$ cat config.mk
export PLATFORM = ihp-sg13g2
export DESIGN_NAME = layer_mac_scheduler_flat
export DESIGN_NICKNAME = d
export VERILOG_FILES = /design/src/rtl/layer_mac_scheduler_pkg.sv /design/src/rtl/layer_mac_scheduler_if.sv /design/src/rtl/layer_mac_scheduler_mac_unit.sv /design/src/rtl/layer_mac_scheduler.sv /design/src/flat_wrapper.sv
export SDC_FILE = /design/constraint.sdc
export NUM_CORES = 1
export LEC_CHECK = 0
export BUFFER_PORTS_ARGS = -buffer_cell sg13g2_buf_2
export CAP_MARGIN = 15
export CORE_UTILIZATION = 30
export DETAILED_ROUTE_END_ITERATION = 16
export GPL_TIMING_DRIVEN = 0
export PLACE_DENSITY = 0.58
export REMOVE_ABC_BUFFERS = 1
export SYNTH_ARGS = -nofsm -noshare
export SYNTH_HDL_FRONTEND = slang
export SYNTH_SLANG_ARGS = --single-unit
$ cat constraint.sdc
create_clock -name clk -period 5.1 [get_ports clk]
set_input_delay 0.51 -clock clk [delete_from_list [all_inputs] [get_ports clk]]
set_output_delay 0.51 -clock clk [all_outputs]
set_load 0.05 [all_outputs]
$ cat src/rtl/layer_mac_scheduler_pkg.sv
// Shared definitions for the layer MAC scheduler.
//   DW        : datapath width (two's complement, truncating/wrapping arithmetic)
//   state_e   : scheduler FSM states
//   relu()    : clamp negative values to zero
//   rom_base(): first ROM address of a neuron's weight/bias block
package layer_mac_scheduler_pkg;

    localparam int unsigned DW = 16;

    typedef enum logic [2:0] {
        StIdle,
        StFetch,
        StDrain,
        StEmit,
        StDone
    } state_e;

    function automatic logic [DW-1:0] relu(input logic [DW-1:0] x);
        return x[DW-1] ? '0 : x;
    endfunction

    // Each neuron owns N_IN weights followed by one bias word.
    function automatic int unsigned rom_base(input int unsigned n, input int unsigned n_in);
        return n * (n_in + 1);
    endfunction

endpackage

$ cat src/rtl/layer_mac_scheduler_if.sv
// Bundle of the scheduler's control, ROM and result-stream signals.
//   start/a_vec        : layer pass request and activation vector
//   busy/done          : pass status
//   rom_addr/rom_en    : weight/bias read request, rom_data returns one cycle later
//   out_valid/out_ready: result stream handshake carrying out_idx/out_data
// Modport slave is the scheduler side, master is the surrounding system.
interface layer_mac_scheduler_if #(
    parameter int unsigned N_IN  = 15,
    parameter int unsigned N_OUT = 16
) ();
    import layer_mac_scheduler_pkg::*;

    localparam int unsigned AW = $clog2(N_OUT * (N_IN + 1));
    localparam int unsigned IW = (N_OUT > 1) ? $clog2(N_OUT) : 1;

    logic                 start;
    logic [N_IN*DW-1:0]   a_vec;
    logic                 busy;
    logic                 done;
    logic [AW-1:0]        rom_addr;
    logic                 rom_en;
    logic [DW-1:0]        rom_data;
    logic                 out_valid;
    logic                 out_ready;
    logic [IW-1:0]        out_idx;
    logic [DW-1:0]        out_data;

    modport master (
        output start, a_vec, rom_data, out_ready,
        input  busy, done, rom_addr, rom_en, out_valid, out_idx, out_data
    );

    modport slave (
        input  start, a_vec, rom_data, out_ready,
        output busy, done, rom_addr, rom_en, out_valid, out_idx, out_data
    );

endinterface

$ cat src/rtl/layer_mac_scheduler_mac_unit.sv
// Single shared multiply-accumulate unit.
//   clk, reset : clock, asynchronous active-low reset
//   i_clr      : clear accumulator (wins over i_en)
//   i_en       : accumulate i_a * i_w
//   i_a, i_w   : operands
//   o_sum      : accumulator plus current product (value loaded when i_en is high)
// Product and sum are truncated to DW bits and wrap; no saturation.
module layer_mac_scheduler_mac_unit
    import layer_mac_scheduler_pkg::*;
(
    input  logic          clk,
    input  logic          reset,
    input  logic          i_clr,
    input  logic          i_en,
    input  logic [DW-1:0] i_a,
    input  logic [DW-1:0] i_w,
    output logic [DW-1:0] o_sum
);

    logic [DW-1:0] r_acc;
    logic [DW-1:0] w_prod;

    // Evaluated at DW bits, so only the low half of the full product is kept.
    assign w_prod = i_a * i_w;
    assign o_sum  = r_acc + w_prod;

    always_ff @(posedge clk or negedge reset) begin
        if (!reset) begin
            r_acc <= '0;
        end else if (i_clr) begin
            r_acc <= '0;
        end else if (i_en) begin
            r_acc <= o_sum;
        end
    end

endmodule

$ cat src/rtl/layer_mac_scheduler.sv
// Time-multiplexed sequencer for one fully-connected ReLU layer sharing one MAC.
//   clk   : clock, rising edge
//   reset : asynchronous active-low reset
//   bus   : start/a_vec in, busy/done out, ROM read port, result stream (see interface)
// Per neuron: N_IN+1 FETCH cycles (weights then bias), one DRAIN cycle, then EMIT
// until the result is accepted.
module layer_mac_scheduler
    import layer_mac_scheduler_pkg::*;
#(
    parameter int unsigned N_IN  = 15,
    parameter int unsigned N_OUT = 16
) (
    input  logic                   clk,
    input  logic                   reset,
    layer_mac_scheduler_if.slave   bus
);

    localparam int unsigned AW = $clog2(N_OUT * (N_IN + 1));
    localparam int unsigned IW = (N_OUT > 1) ? $clog2(N_OUT) : 1;
    localparam int unsigned JW = $clog2(N_IN + 1);

    state_e           r_state;
    logic [JW-1:0]    r_j;
    logic [IW-1:0]    r_n;
    logic [DW-1:0]    r_a [N_IN];
    logic             r_busy;
    logic             r_done;
    logic             r_rom_en;
    logic [AW-1:0]    r_rom_addr;
    logic             r_out_valid;
    logic [IW-1:0]    r_out_idx;
    logic [DW-1:0]    r_out_data;

    logic             w_last_slot;
    logic             w_last_neuron;
    logic             w_mac_clr;
    logic             w_mac_en;
    logic [DW-1:0]    w_mac_a;
    logic [DW-1:0]    w_sum;
    logic [AW-1:0]    w_next_base;

    assign w_last_slot   = (r_j == JW'(N_IN));
    assign w_last_neuron = (r_n == IW'(N_OUT - 1));
    assign w_next_base   = AW'(rom_base(32'(r_n) + 32'd1, N_IN));

    // rom_data always belongs to the address issued one cycle earlier, so the
    // activation is picked with slot j-1; in DRAIN the bias passes through (a=1).
    assign w_mac_clr = (r_state == StFetch) && (r_j == '0);
    assign w_mac_en  = ((r_state == StFetch) && (r_j != '0)) || (r_state == StDrain);

    always_comb begin
        w_mac_a = '0;
        if (r_state == StDrain) begin
            w_mac_a = DW'(1);
        end else begin
            for (int i = 0; i < N_IN; i++) begin
                if (r_j == JW'(i + 1)) begin
                    w_mac_a = r_a[i];
                end
            end
        end
    end

    layer_mac_scheduler_mac_unit u_mac (
        .clk   (clk),
        .reset (reset),
        .i_clr (w_mac_clr),
        .i_en  (w_mac_en),
        .i_a   (w_mac_a),
        .i_w   (bus.rom_data),
        .o_sum (w_sum)
    );

    always_ff @(posedge clk or negedge reset) begin
        if (!reset) begin
            r_state     <= StIdle;
            r_j         <= '0;
            r_n         <= '0;
            for (int i = 0; i < N_IN; i++) begin
                r_a[i] <= '0;
            end
            r_busy      <= 1'b0;
            r_done      <= 1'b0;
            r_rom_en    <= 1'b0;
            r_rom_addr  <= '0;
            r_out_valid <= 1'b0;
            r_out_idx   <= '0;
            r_out_data  <= '0;
        end else begin
            unique case (r_state)
                StIdle: begin
                    if (bus.start) begin
                        for (int i = 0; i < N_IN; i++) begin
                            r_a[i] <= bus.a_vec[i*DW +: DW];
                        end
                        r_n        <= '0;
                        r_j        <= '0;
                        r_busy     <= 1'b1;
                        r_rom_en   <= 1'b1;
                        r_rom_addr <= '0;
                        r_state    <= StFetch;
                    end
                end
                StFetch: begin
                    if (w_last_slot) begin
                        // rom_addr keeps the bias address while the port is idle.
                        r_rom_en <= 1'b0;
                        r_state  <= StDrain;
                    end else begin
                        r_j        <= r_j + JW'(1);
                        r_rom_addr <= r_rom_addr + AW'(1);
                    end
                end
                StDrain: begin
                    r_out_valid <= 1'b1;
                    r_out_idx   <= r_n;
                    r_out_data  <= relu(w_sum);
                    r_state     <= StEmit;
                end
                StEmit: begin
                    if (bus.out_ready) begin
                        r_out_valid <= 1'b0;
                        if (w_last_neuron) begin
                            r_busy  <= 1'b0;
                            r_done  <= 1'b1;
                            r_state <= StDone;
                        end else begin
                            r_n        <= r_n + IW'(1);
                            r_j        <= '0;
                            r_rom_en   <= 1'b1;
                            r_rom_addr <= w_next_base;
                            r_state    <= StFetch;
                        end
                    end
                end
                StDone: begin
                    r_done  <= 1'b0;
                    r_state <= StIdle;
                end
                default: begin
                    r_state <= StIdle;
                end
            endcase
        end
    end

    assign bus.busy      = r_busy;
    assign bus.done      = r_done;
    assign bus.rom_en    = r_rom_en;
    assign bus.rom_addr  = r_rom_addr;
    assign bus.out_valid = r_out_valid;
    assign bus.out_idx   = r_out_idx;
    assign bus.out_data  = r_out_data;

endmodule

$ cat src/flat_wrapper.sv
// flat-port wrapper written by rule: the top's interface ports become plain ports
module layer_mac_scheduler_flat import layer_mac_scheduler_pkg::*;
#(
    parameter int unsigned N_IN  = 15,
    parameter int unsigned N_OUT = 16
)
  (clk, reset, bus_start, bus_a_vec, bus_rom_data, bus_out_ready, bus_busy, bus_done, bus_rom_addr, bus_rom_en, bus_out_valid, bus_out_idx, bus_out_data);
  layer_mac_scheduler_if #(.N_IN(N_IN), .N_OUT(N_OUT)) bus_i ();
  input  logic clk;
  input  logic reset;
  input wire logic [$bits(bus_i.start)-1:0] bus_start;
  input wire logic [$bits(bus_i.a_vec)-1:0] bus_a_vec;
  input wire logic [$bits(bus_i.rom_data)-1:0] bus_rom_data;
  input wire logic [$bits(bus_i.out_ready)-1:0] bus_out_ready;
  output wire logic [$bits(bus_i.busy)-1:0] bus_busy;
  output wire logic [$bits(bus_i.done)-1:0] bus_done;
  output wire logic [$bits(bus_i.rom_addr)-1:0] bus_rom_addr;
  output wire logic [$bits(bus_i.rom_en)-1:0] bus_rom_en;
  output wire logic [$bits(bus_i.out_valid)-1:0] bus_out_valid;
  output wire logic [$bits(bus_i.out_idx)-1:0] bus_out_idx;
  output wire logic [$bits(bus_i.out_data)-1:0] bus_out_data;
  assign bus_i.start = bus_start;
  assign bus_i.a_vec = bus_a_vec;
  assign bus_i.rom_data = bus_rom_data;
  assign bus_i.out_ready = bus_out_ready;
  assign bus_busy = bus_i.busy;
  assign bus_done = bus_i.done;
  assign bus_rom_addr = bus_i.rom_addr;
  assign bus_rom_en = bus_i.rom_en;
  assign bus_out_valid = bus_i.out_valid;
  assign bus_out_idx = bus_i.out_idx;
  assign bus_out_data = bus_i.out_data;
  layer_mac_scheduler #(.N_IN(N_IN), .N_OUT(N_OUT)) u_core (.clk(clk), .reset(reset), .bus(bus_i));
endmodule
==> results.md, run 1 <==
* Status: complete, no violations
* Clock tree from TritonCTS: built
* Worst Skew at 0.00904 ns
* CTS buffer count at 47
* HP Start: u_core.bus.out_idx[0]
* Maximum fanout along the worst path at 8
* # nets final at 3,108
* Post-synthesis mux area share at 13.7%
* Syn_area_per_cell at 15.8 um^2
* Post-synthesis cell area at 38,200 um^2
* Post-synthesis compound-gate area fraction at 13.6%
* Starting Density at 30.5%
* Num Clock Sinks at 298
* WL final at 111 mm
* Normalized max-slew margin at 73.3%
* Clk buf depth at 3
* Die H at 392 um
* Hold buffer count at CTS at 0
* Crit end category: flip-flop
* Root Driver: buf_16
* Dominant cells by area after synthesis: dfrbpq_1, mux2_1, xnor2_1
* Vias post-DR at 19,300
* Layout cell share with drive strength beyond 1 at 17.6%
* Final core utilization at 35.0%
* Vias per cell at 6.76
* Area of the multi-input gates at 20,600 um^2
* Initial antenna violation count at 3
* H-tree lvl count at 3
* Routed WL per cell at 38.9 um
* Core area at 125,000 um^2
* Fill cells at 8,045
* HPWL after DPL at 89.7 mm
* Tap Cells at 0
* XOR/XNOR share of the synthesized area at 8.44%
* GP Congestion at 0.593
* IO Pins at 292
* Largest family of logic cells by synthesized area: simple AND/OR/NAND/NOR gates
* Most frequent cells in the layout: buf_2, dfrbpq_1, mux2_1
* Slew Viols, Final at 0
* Worst Hold End: u_core.bus.out_idx[0]
* Cells after Synth at 2,412
* WS Path Type: flip-flop to flip-flop
* Vias in the first global route at 19,200
* Die area at 153,000 um^2
* Final period util at 94.8%
* Placed insts at 2,679
* CP required at 5.26 ns
* Setup violations, final at 0
* GRT Total Usage at 9.08%
* Clock transition at the registers of the reported paths at 0.03 ns
* Max-cap viol count at 0
* Pin count of the biggest net entering global routing at 9
* FF-to-FF End: u_core.bus.out_data[6]
* Clk Latency, worst-skew pair at 0.28 ns
* Worst Setup Start Kind: flip-flop
* Sequential area share after synthesis at 38.2%
* Post-synth top area share at 38.2%
* Area grow syn2layout at 14.8%
* Reg2reg start: u_core.r_j[3]
* Hold Path Depth at 2
* Crit-path most repeated cell: buf_8
* Max-fanout violation count at 0
* Antenna diodes at 0
* Die width at 392 um
* Commonest non-fill, non-tap cell in the layout: buf_2
* DRC at 0
* Synth unique cells at 38
* Final hold vios at 0
* Yosys warning count at 1
* IO Port Bufs at 290
* Critical path's largest stage delay at 0.23 ns
* Global-route wire length before repair at 156 mm
* Synth Register Bits at 298
* Final cell count without fillers at 2,849
* Reg2reg path depth at 36
* Initial drt markers at 1,376
* Simple-Gate Fraction of Synth Area at 18.0%
* Fin Setup TNS at 0 ns
* Global route overflow at 0
* Seq. cell area at 14,600 um^2
* Fmax at 207 MHz
* FP Rows at 93
* Synth area leader: dfrbpq_1
* Min Tclk post-route at 4.83 ns
* CP max-delay cell: dfrbpq_2
* First-pass detailed-route iteration total at 5
* Synth Flop Type: dfrbpq_1
* FF-to-FF setup slack at 0.27 ns
* Crit path DAT at 5.00 ns
* Post-DRT Antenna Nets at 0
* Hold Path Class: flip-flop to flip-flop
* Worst-Margin Slew at 0.669 ns
[worst max-delay path, delay by kind of cell, from the launching register on]
kind,cells,cell delay [ns]
xor+xnor,2,0.37
buf+inv,15,1.63
simple gates,4,0.49
compound gates,14,1.85
flops,1,0.23
mux,1,0.13
[synth_stat cells, types with 2 or more instances]
master    instances
or2_1            24
nand2_1         215
nor3_1           24
or4_1             5
nand3b_1         18
and4_1           13
nand4_1          37
mux4_1            2
buf_16            3
inv_2             2
a221oi_1         61
nor2_1          160
nor2b_1          29
nand3_1          82
xor2_1           57
buf_8            20
nand2b_1         40
a21o_1           57
buf_1           172
o21ai_1         182
buf_2            50
nor4_1            6
and2_1           69
a21oi_2           2
dfrbpq_1        298
xnor2_1         165
and3_1           24
inv_1            53
mux2_1          285
or3_1            19
a22oi_1          80
buf_4            28
nor3_2           10
a21oi_1         116
[repair_timing]
action                     CTS  global route
resized for setup           68            97
pin swaps                   38            36
setup buffers               85            55
setup endpoints to repair   22            18
[worst max-delay path by stage]
stage                                   endpoint     startpoint  cells after the start
after floorplan           u_core.bus.out_data[0]  u_core.r_j[3]                     22
after global placement    u_core.bus.out_data[6]  u_core.r_j[3]                     22
after detailed placement  u_core.bus.out_data[4]  u_core.r_j[3]                     33
after CTS                 u_core.bus.out_data[6]  u_core.r_j[1]                     35
after global routing      u_core.bus.out_data[6]  u_core.r_j[1]                     34
final                     u_core.bus.out_data[6]  u_core.r_j[3]                     36
[kinds of logic (layout without fill, tap and decap cells)]
group / after synthesis / count (layout)
AOI/OAI and AO/OA: 498 / 498
xor gates and xnor gates: 222 / 222
buffers and inverters: 328 / 765
DFF: 298 / 298
muxes: 287 / 287
other: 1 / 1
and+or+nand+nor: 778 / 778
[state kept, by name, summed over array words and instances (netlist names)]
register and cells:
u_core.r_a 240, u_core.u_mac.r_acc 16, u_core.bus.out_data 15, u_core.bus.rom_addr 8, u_core.bus.out_idx 4, u_core.r_j 4, u_core.r_n 4, u_core.r_state 3
u_core.bus.busy 1, u_core.bus.done 1, u_core.bus.out_valid 1, u_core.bus.rom_en 1
[per-layer routing]
metal	vias to the layer above	wire, um	global-route usage [%]
Metal1	9445	-	-
Metal2	9189	52900	20.5
Metal3	623	52900	15.7
Metal4	11	5020	0.473
Metal5	-	68	0.0244
[through the flow]
| step | instance area [um^2] | setup slack, ns | hold WS [ns] |
|---|---|---|---|
| final | 43800 | 0.267 | 0.279 |
| after global routing | 43800 | -0.0534 | 0.312 |
| after detailed placement | 39900 | -1.91 | 0.276 |
| after CTS | 43000 | 0.0124 | 0.282 |
| after floorplan | 35500 | -0.466 | 0.279 |
| after global placement | 38100 | -3.92 | 0.274 |
[final cells by class]
type	count	area share [%]
multi-input cells	1785	47.1
repair buffers	660	13.7
inverters	55	0.716
tie cells	1	0.0166
clock buffers	50	5.17
flip-flops and latches	298	33.3
Power of run 1 is not shown: default switching activity piles up to over one toggle a cycle in this logic, so the estimate is an artifact.
==> inputs of run 2 (changes only) <==
--- a/config.mk
+++ b/config.mk
@@ -7,11 +7,12 @@
 export LEC_CHECK = 0
 export BUFFER_PORTS_ARGS = -buffer_cell sg13g2_buf_2
 export CAP_MARGIN = 15
-export CORE_UTILIZATION = 30
+export CORE_UTILIZATION = 44
 export DETAILED_ROUTE_END_ITERATION = 16
 export GPL_TIMING_DRIVEN = 0
-export PLACE_DENSITY = 0.58
+export PLACE_DENSITY = 0.75
 export REMOVE_ABC_BUFFERS = 1
+export SLEW_MARGIN = 20
 export SYNTH_ARGS = -nofsm -noshare
 export SYNTH_HDL_FRONTEND = slang
 export SYNTH_SLANG_ARGS = --single-unit
==> run 2 against run 1 <==
Effect of this change: largest cell class unchanged; critical endpoint is now u_core.bus.out_data[3]; highest routed layer unchanged; routed wire length down 5.6%; maximum frequency up 0.58%; via count up 2.9%; die area down 29%.
==> results.md, run 2 (synthesis gave the netlist of run 1 again) <==
* Status: complete, no violations
* Most frequent cells in the layout: buf_2, dfrbpq_1, mux2_1
* CP max-delay cell: nand2_1
* Critical path's largest stage delay at 0.27 ns (+0.04 ns)
* Vias per cell at 7.03 (+3.9%)
* Maximum fanout along the worst path at 8 (unchanged)
* Commonest non-fill, non-tap cell in the layout: buf_2
* Normalized max-slew margin at 81.5% (+8.2 points)
* Antenna diodes at 0 (unchanged)
* DRC at 0 (unchanged)
* Max-fanout violation count at 0 (unchanged)
* Die area at 109,000 um^2 (-29%)
* Worst Setup Start Kind: flip-flop
* Crit. Startpoint: u_core.r_j[0]
* First-pass detailed-route iteration total at 4 (-1)
* Worst-Margin Slew at 0.464 ns (-0.205 ns)
* Global route overflow at 0 (unchanged)
* Seq. cell area at 14,600 um^2 (unchanged)
* Largest Register: u_core.r_a
* Starting Density at 44.6% (+14 points)
* Die H at 330 um (-16%)
* FF-to-FF End: u_core.bus.out_data[3]
* Slew Viols, Final at 0 (unchanged)
* Num Clock Sinks at 298 (unchanged)
* Fmax at 208 MHz (+0.58%)
* HPWL after DPL at 83.6 mm (-6.8%)
* WL final at 105 mm (-5.6%)
* Core area at 85,600 um^2 (-32%)
* Vias post-DR at 19,800 (+2.9%)
* FP Rows at 77 (-17%)
* Cell area after layout at 43,400 um^2 (-1.0%)
* DP Area at 39,800 um^2 (-0.16%)
* Post-DRT Antenna Nets at 0 (unchanged)
* Setup crit end: u_core.bus.out_data[3]
* Hold buffer count at CTS at 0 (unchanged)
* IO Port Bufs at 290 (unchanged)
* Vias in the first global route at 19,600 (+1.7%)
* Pin count of the biggest net entering global routing at 9 (unchanged)
* Crit end category: flip-flop
* Final period util at 94.2% (-0.55 points)
* Die width at 330 um (-16%)
* IO Pins at 292 (unchanged)
* CP required at 5.26 ns (about the same)
* Initial antenna violation count at 0 (-3)
* Tap Cells at 0 (unchanged)
* Min Tclk post-route at 4.81 ns (-0.0280 ns)
* WS Path Type: flip-flop to flip-flop
* Global-route wire length before repair at 151 mm (-2.9%)
* GP Congestion at 0.600 (+1.2%)
* Max FFs per register at 240 (unchanged)
* FF-to-FF setup slack at 0.29 ns (+0.03 ns)
* Max-cap viol count at 0 (unchanged)
* Clk Latency, worst-skew pair at 0.28 ns (about the same)
* Root Driver: buf_16
* Layout cell share with drive strength beyond 1 at 17.1% (-0.47 points)
* Clk buf depth at 3 (unchanged)
* Clock transition at the registers of the reported paths at 0.03 ns (about the same)
* Fill cells at 4,752 (-41%)
* Setup violations, final at 0 (unchanged)
* GRT Total Usage at 12.2% (+3.1 points)
* Hold Path Class: flip-flop to flip-flop
* Worst Skew at 0.0137 ns (+0.00462 ns)
* Initial drt markers at 1,682 (+22%)
* CTS buffer count at 47 (unchanged)
* Area grow syn2layout at 13.7%
* Routed WL per cell at 37.1 um (-4.7%)
* # nets final at 3,081 (-0.87%)
* Final Hold Slack at 0.287 ns (+0.00795 ns)
* Reg2reg path depth at 31 (-14%)
* Crit path DAT at 4.96 ns (-0.04 ns)
* Reg2reg start: u_core.r_j[0]
* H-tree lvl count at 3 (unchanged)
* Final hold vios at 0 (unchanged)
* Area of the multi-input gates at 20,600 um^2 (-0.21%)
* Clock tree from TritonCTS: built
[run 2: changes by cell type in the layout (fill, tap and decap cells not counted), moves of 3 or more]
cell	change
nand2_1	+4
nor2_2	-3
buf_8	-8
buf_16	-3
nor2_1	+3
buf_1	-19
buf_2	-4
nand2_2	-4
buf_4	+7
[run 2: final cells by class]
class	instances	share of cell area (%)
inverters	55	0.715
tie cells	1	0.0167
clock buffers	50	5.23
flip-flops and latches	298	33.7
multi-input cells	1785	47.5
repair buffers	633	12.9
[run 2: metal layers]
metal / part of all wire (%) / GRT usage (%) / wire length, um / vias to the layer above
Metal1: - / - / - / 9402
Metal2: 45 / 27.4 / 47000 / 9343
Metal3: 47 / 20.5 / 48800 / 1052
Metal4: 8.0 / 1.39 / 8360 / 34
Metal5: 0.46 / 0.105 / 479 / -
[run 2: timing repair]
action                                  in CTS  in global routing
endpoints found under the setup margin      20                 17
resized for setup                           61                 80
pin swaps                                   32                 58
endpoints found under the hold margin        0                  0
setup buffers                               48                 58
[run 2: worst min path at each step]
stage | depth (start not counted) | endpoint | startpoint
2_1_floorplan | 2 | u_core.r_a[18] | u_core.r_a[18]
3_3_place_gp | 2 | u_core.bus.out_idx[0] | u_core.bus.out_idx[0]
3_5_place_dp | 2 | u_core.bus.out_idx[0] | u_core.bus.out_idx[0]
4_1_cts | 2 | u_core.bus.out_idx[0] | u_core.bus.out_idx[0]
5_1_grt | 2 | u_core.bus.out_idx[0] | u_core.bus.out_idx[0]
6_report | 2 | u_core.bus.out_idx[0] | u_core.bus.out_idx[0]
[run 2: critical path, delay by kind of cell, from the launching register on]
kind	cells	cell delay (ns)
xor+xnor	10	1.71
buf+inv	11	1.43
simple gates	5	0.69
compound gates	5	0.63
flops	1	0.22
[run 2: metrics by stage]
step	util, %	cells	TNS (ns)	setup slack [ns]
6_report	50.7	2822	0	0.295
5_1_grt	50.7	2822	-0.0546	-0.0294
4_1_cts	49.8	2767	0	0.00553
3_5_place_dp	46.5	2670	-19.41	-1.33
3_3_place_gp	44.5	2429	-309.63	-3.25
2_1_floorplan	-	2139	-6.43	-0.466
Power of run 2 is left out for the same reason.
==> inputs of run 3 (changes only) <==
--- a/config.mk
+++ b/config.mk
@@ -10,6 +10,7 @@
 export CORE_UTILIZATION = 44
 export DETAILED_ROUTE_END_ITERATION = 16
 export GPL_TIMING_DRIVEN = 0
+export MAX_ROUTING_LAYER = Metal4
 export PLACE_DENSITY = 0.75
 export REMOVE_ABC_BUFFERS = 1
 export SLEW_MARGIN = 20
==> run 3 against run 2 <==
Effect of this change: critical endpoint unchanged; clock skew is 0.00071 ns higher; critical path depth is 4 higher; final cell count hardly changed; final area hardly changed; first-iteration DRC count is 3.3% lower; global-route usage is 4.6 points higher; critical path type unchanged.
==> results.md, run 3 (synthesis gave the netlist of run 1 again) <==
* Die H at 330 um (unchanged)
* Clk Latency, worst-skew pair at 0.28 ns (about the same)
* Maximum fanout along the worst path at 8 (unchanged)
* Layout cell share with drive strength beyond 1 at 17.1% (about the same)
* Hold buffer count at CTS at 0 (unchanged)
* Antenna diodes at 0 (unchanged)
* Critical path's largest stage delay at 0.24 ns (-0.03 ns)
* CP top delay family: buffers and inverters
* Hold Path Depth at 2 (unchanged)
* Vias in the first global route at 19,700 (+0.82%)
* Tap Cells at 0 (unchanged)
* FF-to-FF setup slack at 0.26 ns (-0.04 ns)
* IO Port Bufs at 290 (unchanged)
* Final period util at 94.9% (+0.70 points)
* GRT Total Usage at 16.8% (+4.6 points)
* Status: complete, no violations
* Global-route wire length before repair at 151 mm (about the same)
* Largest Register: u_core.r_a
* Min Tclk post-route at 4.84 ns (+0.0356 ns)
* Initial drt markers at 1,627 (-3.3%)
* Hold Path Class: flip-flop to flip-flop
* Clock transition at the registers of the reported paths at 0.03 ns (about the same)
* Crit-path most repeated cell: o21ai_1
* Setup violations, final at 0 (unchanged)
* DRC at 0 (unchanged)
* Normalized max-slew margin at 80.4% (-1.1 points)
* Most frequent cells in the layout: buf_2, dfrbpq_1, mux2_1
* Fmax at 207 MHz (-0.73%)
* Vias post-DR at 20,000 (+0.69%)
* Fill cells at 4,758 (+0.13%)
* Crit path DAT at 5.00 ns (+0.04 ns)
* Worst-Margin Slew at 0.492 ns (+0.0279 ns)
* CP required at 5.26 ns (about the same)
* DP Area at 39,800 um^2 (unchanged)
* Die area at 109,000 um^2 (unchanged)
* Vias per cell at 7.08 (+0.73%)
* Num Clock Sinks at 298 (unchanged)
* Reg2reg start: u_core.r_j[2]
* GP Congestion at 0.754 (+26%)
* Core area at 85,600 um^2 (unchanged)
* Worst Setup Start Kind: flip-flop
* Reg2reg path depth at 35 (+13%)
* Initial antenna violation count at 0 (unchanged)
* Crit end category: flip-flop
* Root Driver: buf_16
* Final hold vios at 0 (unchanged)
* Worst Hold End: u_core.bus.out_idx[0]
* CP max-delay cell: dfrbpq_2
* Commonest non-fill, non-tap cell in the layout: buf_2
* FF-to-FF End: u_core.bus.out_data[3]
* Clock tree from TritonCTS: built
* CTS buffer count at 47 (unchanged)
* IO Pins at 292 (unchanged)
* Clk buf depth at 3 (unchanged)
* Cell area after layout at 43,400 um^2 (about the same)
* HPWL after DPL at 83.6 mm (unchanged)
* Max FFs per register at 240 (unchanged)
* CP bufs+invs at 13 (+2)
* Max-fanout violation count at 0 (unchanged)
* Pin count of the biggest net entering global routing at 9 (unchanged)
* Worst Skew at 0.0144 ns (+0.000714 ns)
* Die width at 330 um (unchanged)
* # nets final at 3,080 (-0.032%)
* WS Path Type: flip-flop to flip-flop
* Starting Density at 44.6% (unchanged)
* H-tree lvl count at 3 (unchanged)
* HP Start: u_core.bus.out_idx[0]
* FP Rows at 77 (unchanged)
* Area grow syn2layout at 13.7% (about the same)
* Slew Viols, Final at 0 (unchanged)
* Routed WL per cell at 37.2 um (+0.22%)
* Global route overflow at 0 (unchanged)
* Max-cap viol count at 0 (unchanged)
* WL final at 105 mm (+0.18%)
* Post-DRT Antenna Nets at 0 (unchanged)
* First-pass detailed-route iteration total at 5 (+1)
[run 3: changes by cell type in the layout (fill, tap and decap cells not counted)]
cell    change
a21o_1      -1
a21o_2      +1
and2_1      +1
and2_2      -1
buf_1       -1
buf_2       -2
buf_4       +1
buf_8       +1
[run 3: repair_timing]
item | CTS | global route
setup endpoints to repair | 20 | 17
pin swaps | 32 | 52
gates resized for setup | 61 | 78
setup buffers | 48 | 58
endpoints found under the hold margin | 0 | 0
[run 3: area by class of cell]
type	instances	area, um^2	area share (%)
multi-input combinational	1785	20600	47.5
sequential	298	14600	33.6
timing repair buffer	632	5610	12.9
clock buffer	50	2270	5.23
inverter	55	310	0.715
tie	1	7.26	0.0167
[run 3: per-layer routing]
metal   global-route usage, %  vias up  routed length, um  share of wire [%]
Metal1                      -     9408                  -                  -
Metal2                   27.2     9393              46600                 45
Metal3                   20.5     1167              49200                 47
Metal4                   1.64        0               8930                8.5
Metal5                      -        -                  0                  0
[run 3: worst max path at each step]
| stage | from | endpoint | slack [ns] | cells past startpoint |
|---|---|---|---|---|
| 2_1_floorplan | u_core.r_j[3] | u_core.bus.out_data[0] | -0.47 | 22 |
| 3_3_place_gp | u_core.r_j[3] | u_core.bus.out_data[3] | -3.25 | 22 |
| 3_5_place_dp | u_core.r_j[2] | u_core.bus.out_data[4] | -1.33 | 31 |
| 4_1_cts | u_core.r_j[0] | u_core.bus.out_data[3] | 0.006 | 35 |
| 5_1_grt | u_core.r_j[0] | u_core.bus.out_data[3] | -0.03 | 36 |
| 6_report | u_core.r_j[2] | u_core.bus.out_data[3] | 0.26 | 35 |
[run 3: stage by stage]
stage               setup TNS [ns]  cells  setup WS [ns]  hold WS, ns  util, %
CTS                              0   2767        0.00553        0.290     49.8
finish                           0   2821          0.259        0.287     50.7
global route               -0.0363   2821        -0.0308        0.313     50.7
floorplan                    -6.43   2139         -0.466        0.279        -
global placement           -309.63   2429          -3.25        0.275     44.5
detailed placement          -19.41   2670          -1.33        0.283     46.5
[run 3: tightest hold or removal path: cells and delay by family (launching register included)]
family | cells | cell delay, ns
flops | 1 | 0.18
simple gates | 1 | 0.04
compound gates | 1 | 0.04
Power of run 3 is left out for the same reason.
